**src/rtl/pipe_if_stage_pkg.sv**
```systemverilog
// Shared pipeline definitions: next-PC select codes,
// bubble instruction and reset vector.
package pipe_if_stage_pkg;

    localparam logic [31:0] NOP_INST_C = 32'h0000_0000;
    localparam logic [31:0] RESET_PC_C = 32'h0000_0000;

    typedef enum logic [1:0] {
        PCS_SEQ = 2'b00,
        PCS_BR  = 2'b01,
        PCS_JR  = 2'b10,
        PCS_J   = 2'b11
    } pcsrc_t;

    typedef enum logic {
        S_REQ  = 1'b0,
        S_HAVE = 1'b1
    } fetch_state_t;

endpackage

```
**src/rtl/pipe_npc.sv**
```systemverilog
// Next-PC mux: sequential, branch, register jump
// or jump target.
module pipe_npc
    import pipe_if_stage_pkg::*;
(
    input  logic [31:0] pc4,
    input  logic [31:0] bpc,
    input  logic [31:0] rpc,
    input  logic [31:0] jpc,
    input  logic [1:0]  pcsource,
    output logic [31:0] npc
);

    // pick the target named by pcsource
    always_comb begin
        npc = pc4;
        unique case (1'b1)
            pcsource == PCS_BR: npc = bpc;
            pcsource == PCS_JR: npc = rpc;
            pcsource == PCS_J:  npc = jpc;
            default:            npc = pc4;
        endcase
    end

endmodule

```
**src/rtl/pipe_if_stage.sv**
```systemverilog
// Instruction fetch stage: one outstanding request,
// same-cycle ack bypass, held instruction and redirect.
module pipe_if_stage
    import pipe_if_stage_pkg::*;
#(
    parameter logic [31:0] RESET_PC = RESET_PC_C,
    parameter logic [31:0] NOP_INST = NOP_INST_C
)(
    input  logic        clk,
    input  logic        rst,
    input  logic        nostall,
    input  logic [1:0]  pcsource,
    input  logic [31:0] bpc,
    input  logic [31:0] rpc,
    input  logic [31:0] jpc,
    output logic        imem_req,
    output logic [31:0] imem_addr,
    input  logic        imem_ack,
    input  logic [31:0] imem_rdata,
    output logic [31:0] inst,
    output logic [31:0] pc4,
    output logic        fetch_busy
);

    fetch_state_t state_q;
    fetch_state_t state_d;
    logic [31:0]  pc_q;
    logic [31:0]  ibuf;
    logic [31:0]  redir_pc;
    logic         redir_valid;
    logic [31:0]  npc;
    logic [31:0]  pc_next;
    logic         redirect;
    logic         advance;
    logic         hold_load;

    assign pc4       = pc_q + 32'd4;
    assign imem_addr = pc_q;
    assign redirect  = nostall & (pcsource != PCS_SEQ);

    pipe_npc u_npc (
        .pc4      (pc4),
        .bpc      (bpc),
        .rpc      (rpc),
        .jpc      (jpc),
        .pcsource (pcsource),
        .npc      (npc)
    );

    // a live redirect beats a stored one, which beats pc+4
    assign pc_next = redirect    ? npc :
                     redir_valid ? redir_pc :
                                   pc4;

    // fetch FSM outputs and next state
    always_comb begin
        state_d    = state_q;
        imem_req   = 1'b0;
        inst       = ibuf;
        fetch_busy = 1'b0;
        advance    = 1'b0;
        hold_load  = 1'b0;
        unique case (state_q)
            S_REQ: begin
                imem_req = 1'b1;
                if (imem_ack) begin
                    inst    = imem_rdata;
                    advance = nostall;
                    if (!nostall) begin
                        hold_load = 1'b1;
                        state_d   = S_HAVE;
                    end
                end else begin
                    inst       = NOP_INST;
                    fetch_busy = 1'b1;
                end
            end
            S_HAVE: begin
                advance = nostall;
            end
            default: begin
                state_d = S_REQ;
            end
        endcase
        if (advance) begin
            state_d = S_REQ;
        end
    end

    // fetch state and held instruction word
    always_ff @(posedge clk) begin
        if (rst) begin
            state_q <= S_REQ;
            ibuf    <= NOP_INST;
        end else begin
            state_q <= state_d;
            if (hold_load) begin
                ibuf <= imem_rdata;
            end
        end
    end

    // fetch PC and pending-redirect bookkeeping
    always_ff @(posedge clk) begin
        if (rst) begin
            pc_q        <= RESET_PC;
            redir_valid <= 1'b0;
            redir_pc    <= 32'h0;
        end else if (advance) begin
            pc_q        <= pc_next;
            redir_valid <= 1'b0;
        end else if (redirect) begin
            redir_valid <= 1'b1;
            redir_pc    <= npc;
        end
    end

endmodule

```
**config.mk**
```make
export PLATFORM = ihp-sg13g2
export DESIGN_NAME = pipe_if_stage
export DESIGN_NICKNAME = d
export VERILOG_FILES = /design/src/rtl/pipe_if_stage_pkg.sv /design/src/rtl/pipe_npc.sv /design/src/rtl/pipe_if_stage.sv
export SDC_FILE = /design/constraint.sdc
export NUM_CORES = 1
export LEC_CHECK = 0
export BUFFER_PORTS_ARGS = -buffer_cell sg13g2_buf_2
export CORE_MARGIN = 35
export CORE_UTILIZATION = 53
export CTS_CLUSTER_DIAMETER = 100
export DETAILED_ROUTE_END_ITERATION = 8
export GPL_ROUTABILITY_DRIVEN = 0
export PLACE_DENSITY = 0.82
export SLEW_MARGIN = 20
export SYNTH_ARGS = -nofsm -noshare
export SYNTH_HDL_FRONTEND = slang
export SYNTH_SLANG_ARGS = --single-unit
```
**constraint.sdc**
```tcl
create_clock -name clk -period 2.7 [get_ports clk]
set_clock_uncertainty 0.1 [all_clocks]
set_input_delay 0.27 -clock clk [delete_from_list [all_inputs] [get_ports clk]]
set_output_delay 0.27 -clock clk [all_outputs]
set_load 0.005 [all_outputs]
```
Word-level counts from Yosys, hierarchy flattened
Cells that the tools add are included.

operators by class
  add/sub/neg operators = 1
  eq/ne operators = 3
  multiplexer cells = 14
  bitwise gates (word level) = 3
  reduce and logical (&&, ||, !) cells = 3

operators with widths
  operator               count
  $mux 32                4
  $pmux 32 s3            1
  $add 32x3->32 const B  1
  $mux 1                 8
  $eq 2x2->1 const B     2
  $eq 2x1->1 const B     1
  $not 1->1              2
  $pmux 1 s2             1
  $reduce_and 2->1       1
  $reduce_bool 2->1      1
  $reduce_or 2->1        1
  $and 1x1->1            1

word-level totals
  register bits = 98
  output and inout bits = 98
  word-level logic and storage cells = 29

Logic depth before layout (Yosys ltp)
Gate-level depths: netlist (run 1).

  word-level depth = 4
  gate-level depth with buffers = 8
  gate-level depth less buffers = 5

By module
From an unflattened synthesis (run 1), not the netlist that was laid out.

unflattened totals
  cells, all modules = 793
  area total of the unflattened synthesis = 12094.5 µm²

by module, submodules not included
  module         instances  cells each  area each (µm²)
  pipe_if_stage  1          753         10641.2
  pipe_npc       1          40          1453.3

Least setup slack after synthesis (run 1)
OpenSTA, ideal clock, no wires.

  kind = reg-to-output
  start = reg pc_q[3], in the netlist imem_addr[3]
  end = out pc4[20]
  arrival = 1.212 ns
  data required time = 2.330 ns
  setup slack = 1.118 ns
  cell stages (with the launch flop) = 8
  buffers on the path = 3
  cell sequence = dfrbpq_1 > buf_4 > nand4_1 > buf_2 > nor4_2 > buf_8 > nand4_1 > xnor2_1

between the ends
  cells in the longest elaborated chain, start to end = 1

RTL lines
  element                   RTL line              text
  start: declaration        pipe_if_stage.sv:27   logic [31:0] pc_q;
  start signal: assignment  pipe_if_stage.sv:110  pc_q <= pc_next;
  $add 32x3->32             pipe_if_stage.sv:37   assign pc4 = pc_q + 32'd4;
  end: declaration          pipe_if_stage.sv:21   output logic [31:0] pc4,

Every way passes these cells.

Worst setup path after layout (run 1)
  start = reg pc_q[12], in the netlist imem_addr[12]
  end = out pc4[31]

The elaborated chain is that of the path after synthesis.

==> flow_summary_export.csv, run 1 <==
group,metric,value,unit
logic_synthesis,synth_top_area_share,0.399,
placed_design,postPlaceCellArea,0.0148,mm2
status,violations,"max-fanout violations",
drt,wl,34.6,mm
drt,first_pass_iters,5,
clock_tree,cts_buffers,17,
drt,wl_metal4,1.17,mm
worst_hold_path,min_path_cells,3,
clock_tree,postCtsHoldBufs,0,
timing,period_share,0.855,
floorplanning,chipWidth,221,um
setup_path,cp.arrival,1940,ps
floorplanning,core_area,0.0221,mm2
cells_and_area,multi_input_area,0.00633,mm2
logic_synthesis,ys_ff_latch,98,
worst_hold_path,hold-path-endpoint,"ibuf[27]",
setup_path,crit_slowest_cell,"nor4_2",
global_routing,grt_pass1_wl,51.1,mm
global_routing,grt_pass1_vias,7320,
power,power_density,256,mW/mm2
logic_synthesis,synth_area_leaders,"dfrbpq_1 40%, nand2_1 10%, o21ai_1 7.8%",
setup_path,crit_top_cell,"buf_1",
placed_design,dp_hpwl,29.1,mm
cells_and_area,nets,1367,
power,vdd_drop_max,7.43,mV
cells_and_area,finalInstanceArea,0.0156,mm2
drt,drt_iter0_drc,480,
floorplanning,ios,232,
clock_tree,post_cts.repair.setup_buffers,0,
setup_path,critPathLaunch,"imem_addr[12]",
drt,highest_layer,"Metal5",
placed_design,portBuffers,231,
power,power,4000,uW
cells_and_area,drive_above_1_share,0.204,
timing,fmax,433,MHz
drt,vias_per_cell,5.81,
setup_path,start_kind,"register",
timing,fin_crit,2310,ps
logic_synthesis,seq_area_frac_synth,0.399,
clock_tree,clkSlewWorstSetupHoldPaths,30,ps
clock_tree,cts_buffer_depth,2,
global_routing,antenna_found_initial,0,
drt,metal3WireLength,17.5,mm
drt,final_antenna_net_count,0,
logic_synthesis,ys.flop_type,"dfrbpq_1",
cells_and_area,final_core_util,0.706,
setup_path,timing.rr.end,"imem_addr[21]",
floorplanning,die_area,0.0487,mm2
timing,worst_slew_pin_slew,417,ps
drt,dr_total_vias,7236,
global_routing,grtUsageTotal,0.0923,
global_routing,grt_start_max_net_pins,17,
setup_path,rrSetupSlack,780,ps
worst_hold_path,hp-class,"input pin to register",
setup_path,max_stage_delay,380,ps
logic_synthesis,yosysWarningCount,1,
timing,rsz0062_at_grt,"no",
cells_and_area,areaGrowthSynthToFinish,30.1,%
worst_hold_path,min_from,"imem_rdata[27]",
global_routing,grt_overflow,0,
logic_synthesis,netlist_instances,878,
drt,wl_per_cell,27.8,um
clock_tree,post_cts_resized,0,
cells_and_area,seq_area,0.00480,mm2
timing,drv_slew,0,
floorplanning,tap-cell-count,0,
floorplanning,die_y,221,um
floorplanning,start_util,0.543,
setup_path,worstPathRequired,2330,ps
drt,drc,0,
power,p_leak,0.496,uW
timing,max_slew_margin,0.834,
clock_tree,cts_tree,"done",
logic_synthesis,synth_top_cell_by_area,"dfrbpq_1",
setup_path,crit_path_end_kind,"output port",
setup_path,cp_max_fo,7,
cells_and_area,fill_cells,1122,
floorplanning,rows,39,
clock_tree,cts_sinks,98,
setup_path,path_class,"register to output port",
logic_synthesis,synth.avg_cell_area,13.7,um2
clock_tree,clock_latency,300,ps
cells_and_area,antenna_cells,0,
status,status,"complete, but fails checks",
setup_path,timing.rr.start,"imem_addr[12]",
logic_synthesis,syn_area,0.0120,mm2
drt,wl_metal2,15.9,mm
timing,finalSetupTns,0,ps
timing,hold_violations,0,
logic_synthesis,synth_cell_type_count,31,
job,maxCapViolCount,0,
clock_tree,cts_max_level,4,
setup_path,path_cells,"nand4_1 -> nor4_2 -> buf_1 -> buf_1 -> nand3_1 -> xnor2_1 -> buf_2",
clock_tree,root_buffer,"buf_8",
setup_path,rr_worst_depth,7,
timing,finalSetupViolations,0,
timing,drv_fanout,1,
## metrics by stage
stage	cells	setup slack, ps	hold slack, ps
after detailed placement	1214	648	191
after global placement	1214	745	185
after global routing	1245	255	16.3
after floorplan	975	1120	178
after CTS	1245	409	33.6
final	1245	392	51.9
## registers in the layout, summed over array words and instances, names as in the netlist
name and flops:
redir_valid 1, ibuf 32, state_q 1, imem_addr 32, redir_pc 32
## synth_stat cells, types with 4 or more instances
library cell,instances
a21oi_1,73
a221oi_1,13
a22oi_1,32
and2_1,25
and4_1,5
buf_1,78
buf_2,6
dfrbpq_1,98
inv_1,29
mux2_1,36
nand2_1,170
nand2b_1,5
nand3_1,24
nand3b_1,4
nand4_1,14
nor2_1,65
nor2b_1,7
nor3_1,35
nor4_1,8
o21ai_1,103
or2_1,6
xnor2_1,21
xor2_1,6
## logic make-up after synthesis
group	synth area share
AOI/OAI and AO/OA	0.181
xor gates and xnor gates	0.0326
buffers and inverters	0.0731
DFF	0.399
muxes	0.0575
other	0.000604
and+or+nand+nor	0.256
## worst max path at each step
stage	cells after the start	slack [ps]	to
5_1_grt	8	260	pc4[19]
4_1_cts	7	410	pc4[31]
3_5_place_dp	10	650	imem_addr[8]
6_report	7	390	pc4[31]
2_1_floorplan	7	1120	pc4[20]
3_3_place_gp	10	750	imem_addr[10]
## cell usage in the layout, fill, tap and decap left out, drive strengths merged, types with 14 or more instances in the layout
master / count
buf: 345
o21ai: 103
and2: 25
nor2: 65
tiehi: 98
inv: 43
xnor2: 21
nand4: 14
a22oi: 32
nand2: 170
a21oi: 73
dfrbpq: 98
nand3: 24
mux2: 36
nor3: 35
## power breakdown
group / switching, uW / internal, uW
Clock: 446 / 902
Sequential: 49.3 / 2070
Combinational: 299 / 231
Total: 794 / 3200
## final cells by class
| type | count | area share |
|---|---|---|
| repair buffers | 328 | 0.180 |
| clock buffers | 17 | 0.0479 |
| flip-flops and latches | 98 | 0.307 |
| multi-input cells | 661 | 0.405 |
| inverters | 29 | 0.0101 |
| clock inverters | 14 | 0.00487 |
| tie cells | 98 | 0.0455 |
## critical path: cells and delay by family, from the launching register on
| kind | cells | cell delay (ps) |
|---|---|---|
| DFF | 1 | 260 |
| buffers and inverters | 3 | 420 |
| and+or+nand+nor | 3 | 830 |
| xor gates and xnor gates | 1 | 120 |
## per-layer routing
layer / GRT usage / up-vias
Metal1: - / 3707
Metal2: 0.206 / 3301
Metal3: 0.165 / 222
Metal4: 0.00134 / 6
Metal5: 0 / -
Power figures use the tool's default switching activity.
==> run 2, diff against run 1 <==
--- a/config.mk
+++ b/config.mk
@@ -7,11 +7,11 @@
 export LEC_CHECK = 0
 export BUFFER_PORTS_ARGS = -buffer_cell sg13g2_buf_2
 export CORE_MARGIN = 35
-export CORE_UTILIZATION = 53
+export CORE_UTILIZATION = 40
 export CTS_CLUSTER_DIAMETER = 100
 export DETAILED_ROUTE_END_ITERATION = 8
 export GPL_ROUTABILITY_DRIVEN = 0
-export PLACE_DENSITY = 0.82
+export PLACE_DENSITY_LB_ADDON = 0.12
 export SLEW_MARGIN = 20
 export SYNTH_ARGS = -nofsm -noshare
 export SYNTH_HDL_FRONTEND = slang
==> run 2 against run 1 <==
Compared with the run above: the run still ends with max-fanout violations unresolved; combinational power about the same; critical path type unchanged; hold slack got worse by 6.8 ps; largest cell class unchanged; sequential cell count unchanged; first-iteration DRC count decreased by 35%; highest routed layer unchanged; total power increased by 0.19%.
==> flow_summary_export.csv, run 2 (synthesis gave the netlist of run 1 again) <==
group,metric,value,unit
status,status,"complete, but fails checks",
status,violations,"max-fanout violations",
drt,highest_layer,"Metal5",
placed_design,portBuffers,231,
setup_path,max_stage_delay,360,ps
drt,final_antenna_net_count,0,
floorplanning,die_y,243,um
drt,metal3WireLength,18.0,mm
cells_and_area,antenna_cells,0,
drt,wl_metal2,17.0,mm
floorplanning,core_area,0.0295,mm2
cells_and_area,drive_above_1_share,0.207,
floorplanning,tap-cell-count,0,
timing,finalSetupTns,0,ps
timing,hold_ws,45.1,ps
worst_hold_path,min_from,"imem_rdata[23]",
timing,fin_crit,2400,ps
clock_tree,root_buffer,"buf_8",
setup_path,path_cells,"nand4_1 -> nor4_2 -> buf_1 -> buf_1 -> nand3_1 -> xnor2_1 -> buf_2",
setup_path,crit_buf_inv,3,
floorplanning,start_util,0.408,
timing,drv_slew,0,
clock_tree,post_cts_resized,0,
clock_tree,postCtsHoldBufs,0,
global_routing,grt_pass1_wl,51.7,mm
drt,wl_metal4,352,um
timing,worst_slew_pin_slew,469,ps
floorplanning,chipWidth,243,um
floorplanning,ios,232,
timing,max_slew_margin,0.813,
drt,dr_total_vias,6933,
cells_and_area,final_common_cell,"buf_2",
drt,vias_per_cell,5.55,
drt,wl,35.4,mm
setup_path,critPathLaunch,"imem_addr[11]",
setup_path,crit_slowest_cell,"nor4_2",
clock_tree,cts_buffers,17,
drt,wl_per_cell,28.3,um
global_routing,grt_pass1_vias,7233,
timing,drv_fanout,1,
global_routing,grt_start_max_net_pins,17,
clock_tree,clock_latency,300,ps
clock_tree,cts_sinks,98,
timing,finalSetupViolations,0,
global_routing,grtUsageTotal,0.0781,
setup_path,cp.arrival,2030,ps
power,clockPowerShare,0.339,
cells_and_area,mostFrequentLayoutCells,"239 x buf_2, 170 x nand2_1, 103 x o21ai_1",
power,p_sw_frac,0.199,
job,maxCapViolCount,0,
power,power,4010,uW
clock_tree,clkSlewWorstSetupHoldPaths,30,ps
placed_design,dp_hpwl,30.0,mm
power,p_leak,0.936,uW
cells_and_area,areaGrowthSynthToFinish,30.6,%
drt,first_pass_iters,4,
cells_and_area,nets,1372,
worst_hold_path,hp-class,"input pin to register",
power,power_density,255,mW/mm2
power,vdd_drop_max,12.1,mV
clock_tree,post_cts.repair.setup_buffers,0,
clock_tree,cts_max_level,4,
setup_path,path_class,"register to output port",
power,internal_power,3210,uW
global_routing,grt_overflow,0,
setup_path,timing.rr.start,"imem_addr[11]",
drt,drc,0,
setup_path,rrSetupSlack,800,ps
timing,rsz0062_at_grt,"no",
power,comb_power_share,0.132,
clock_tree,cts_buffer_depth,2,
power,seqPwrFrac,0.529,
floorplanning,die_area,0.0592,mm2
setup_path,start_kind,"register",
setup_path,crit_top_cell,"buf_1",
setup_path,crit_family,"simple AND/OR/NAND/NOR gates",
drt,drt_iter0_drc,314,
power,switchingPower,797,uW
setup_path,cp_max_fo,8,
timing,fmax,417,MHz
clock_tree,cts_tree,"done",
timing,period_share,0.888,
floorplanning,rows,45,
timing,hold_violations,0,
global_routing,antenna_found_initial,0,
setup_path,worstPathRequired,2330,ps
setup_path,crit_path_end_kind,"output port",
-- run 2: metal layers --
layer / up-vias / track usage
Metal1: 3716 / -
Metal2: 3110 / 0.173
Metal3: 101 / 0.142
Metal4: 6 / 0
Metal5: - / 0
-- run 2: worst reg2reg max path, delay by kind of cell, from the launching register on --
kind / cells / stage delay, ps
DFF: 1 / 280
buffers and inverters: 2 / 430
and+or+nand+nor: 4 / 870
AOI/OAI and AO/OA: 1 / 100
-- run 2: final timing paths --
path	cells past startpoint	end
worst min register to register	2	ibuf[29]
worst min-delay path	3	ibuf[23]
worst max-delay path	7	pc4[31]
worst max register to register	7	imem_addr[30]
-- run 2: metrics by stage --
| step | instance area (um2) | std cells | util | worst slack, ps |
|---|---|---|---|---|
| 2_1_floorplan | 12700 | 975 | - | 1120 |
| 3_3_place_gp | 14900 | 1219 | 0.504 | 631 |
| 3_5_place_dp | 14900 | 1219 | 0.504 | 642 |
| 4_1_cts | 15700 | 1250 | 0.532 | 298 |
| 5_1_grt | 15700 | 1250 | 0.532 | 141 |
| 6_report | 15700 | 1250 | 0.532 | 304 |
-- run 2: layout make-up --
cell class / count / area (um2)
fillers: 1748 / 13800
flip-flops and latches: 98 / 4800
multi-input cells: 661 / 6330
clock buffers: 17 / 749
repair buffers: 333 / 2870
inverters: 29 / 158
tie cells: 98 / 711
clock inverters: 14 / 76.2
-- run 2: power by group through the flow --
stage | sequential, uW | clock [uW] | combinational [uW]
after floorplan | 2120 | 0 | 294
after global placement | 2140 | 0 | 528
after detailed placement | 2140 | 0 | 532
after CTS | 2120 | 1390 | 534
after global routing | 2130 | 1440 | 593
final | 2120 | 1360 | 527
==> run 3, diff against run 2 <==
--- a/config.mk
+++ b/config.mk
@@ -6,8 +6,10 @@
 export NUM_CORES = 1
 export LEC_CHECK = 0
 export BUFFER_PORTS_ARGS = -buffer_cell sg13g2_buf_2
+export CELL_PAD_IN_SITES_DETAIL_PLACEMENT = 2
+export CELL_PAD_IN_SITES_GLOBAL_PLACEMENT = 2
 export CORE_MARGIN = 35
-export CORE_UTILIZATION = 40
+export CORE_UTILIZATION = 34
 export CTS_CLUSTER_DIAMETER = 100
 export DETAILED_ROUTE_END_ITERATION = 8
 export GPL_ROUTABILITY_DRIVEN = 0
==> constraint.sdc (replaced) <==
create_clock -name clk -period 2.8 [get_ports clk]
set_clock_uncertainty 0.1 [all_clocks]
set_input_delay 0.28 -clock clk [delete_from_list [all_inputs] [get_ports clk]]
set_output_delay 0.28 -clock clk [all_outputs]
set_load 0.005 [all_outputs]
==> run 3 against run 2 <==
Compared with the run above: the run still ends with max-fanout violations unresolved; highest routed layer is now Metal4; cell count shrank 0.24%; core utilization shrank 7.3 points; cell area shrank 0.31%.
==> flow_summary_export.csv, run 3 (synthesis gave the netlist of run 1 again) <==
group,metric,value,unit
cells_and_area,finalInstanceArea,0.0156,mm2
timing,hold_violations,0,
timing,hold_ws,51.7,ps
clock_tree,post_cts_resized,0,
timing,rsz0062_at_grt,"no",
global_routing,antenna_found_initial,0,
timing,worst_slew_pin_slew,420,ps
cells_and_area,drive_above_1_share,0.202,
floorplanning,rows,48,
timing,drv_fanout,1,
clock_tree,cts_sinks,98,
setup_path,path_class,"register to output port",
setup_path,worstPathRequired,2420,ps
clock_tree,cts_max_level,4,
cells_and_area,nets,1369,
timing,fmax,417,MHz
drt,first_pass_iters,4,
drt,wl,40.7,mm
worst_hold_path,hp-class,"input pin to register",
clock_tree,postCtsHoldBufs,0,
cells_and_area,fill_cells,2374,
drt,highest_layer,"Metal4",
floorplanning,ios,232,
placed_design,dp_cells,1216,
clock_tree,post_cts.repair.setup_buffers,0,
timing,finalSetupTns,0,ps
cells_and_area,multi_input_area,0.00633,mm2
timing,max_slew_margin,0.832,
timing,period_share,0.856,
global_routing,grt_overflow,0,
power,comb_power_share,0.134,
placed_design,post-place-ws,692,ps
cells_and_area,final_common_cell,"buf_2",
clock_tree,clkSlewWorstSetupHoldPaths,30,ps
timing,drv_slew,0,
cells_and_area,areaGrowthSynthToFinish,30.2,%
drt,wl_per_cell,32.7,um
timing,timing.final.ws_setup,404,ps
cells_and_area,instances_no_fill,1247,
drt,vias_per_cell,5.63,
status,violations,"max-fanout violations",
status,status,"complete, but fails checks",
cells_and_area,antenna_cells,0,
setup_path,start_kind,"register",
global_routing,grt_pass1_vias,7858,
floorplanning,start_util,0.353,
floorplanning,chipWidth,258,um
clock_tree,cts_buffer_depth,2,
placed_design,portBuffers,231,
clock_tree,clock_latency,310,ps
global_routing,grt_start_max_net_pins,17,
floorplanning,die_y,258,um
power,vdd_drop_max,2.66,mV
power,p_sw_frac,0.208,
drt,drc,0,
drt,final_antenna_net_count,0,
floorplanning,tap-cell-count,0,
drt,drt_iter0_drc,331,
power,clockPowerShare,0.342,
global_routing,grt_pass1_wl,59.0,mm
setup_path,cp.arrival,2020,ps
drt,dr_total_vias,7018,
cells_and_area,mostFrequentLayoutCells,"233 x buf_2, 170 x nand2_1, 103 x o21ai_1",
clock_tree,root_buffer,"buf_8",
placed_design,dp_hpwl,34.5,mm
cells_and_area,seq_area,0.00480,mm2
drt,wl_metal4,299,um
setup_path,crit_path_end_kind,"output port",
floorplanning,die_area,0.0666,mm2
global_routing,grtUsageTotal,0.0793,
clock_tree,cts_tree,"done",
setup_path,cp_max_fo,8,
timing,finalSetupViolations,0,
power,switchingPower,810,uW
drt,wl_metal2,20.4,mm
drt,metal3WireLength,20.0,mm
job,maxCapViolCount,0,
clock_tree,cts_buffers,17,
power,seqPwrFrac,0.524,
placed_design,postPlaceCellArea,0.0148,mm2
power,internal_power,3090,uW
power,power_density,249,mW/mm2
power,p_leak,1.18,uW
timing,fin_crit,2400,ps
floorplanning,core_area,0.0341,mm2
[run 3: cell types whose count changed in the layout (fill, tap and decap cells not counted), sizes merged]
cell,delta
buf,-3
[run 3: path summary, 6_finish.rpt]
kind	cells after the start	startpoint	slack (ps)	to
worst max-delay path	7	imem_addr[12]	400	pc4[31]
worst min-delay path	3	imem_rdata[15]	50	ibuf[15]
worst max register to register	7	imem_addr[12]	920	imem_addr[30]
worst min register to register	2	ibuf[24]	200	ibuf[24]
[run 3: power by group through the flow]
stage / sequential, uW / combinational (uW) / clock, uW
after floorplan: 2040 / 284 / 0
after global placement: 2060 / 515 / 0
after detailed placement: 2060 / 528 / 0
after CTS: 2050 / 532 / 1360
after global routing: 2050 / 588 / 1420
final: 2050 / 521 / 1330
[run 3: worst max-delay path, cell delays in order (launching register included)]
cell	delay (ps)
dfrbpq_1	260
nand4_1	330
nor4_2	340
buf_1	200
buf_1	190
nand3_1	170
xnor2_1	130
buf_2	90
[run 3: area by class of cell]
class / instances / area share
multi-input cells: 661 / 0.405
clock inverters: 14 / 0.00487
inverters: 29 / 0.0101
clock buffers: 17 / 0.0479
repair buffers: 330 / 0.180
tie cells: 98 / 0.0455
flip-flops and latches: 98 / 0.307
[run 3: metrics by stage]
stage	power [uW]	util
after global placement	2580	0.435
after global routing	4060	0.459
after floorplan	2330	-
after CTS	3940	0.459
final	3900	0.459
after detailed placement	2590	0.435
[run 3: metal layers]
metal	vias to the layer above	GRT usage
Metal5	-	0
Metal4	0	0
Metal3	56	0.141
Metal2	3249	0.180
Metal1	3713	-
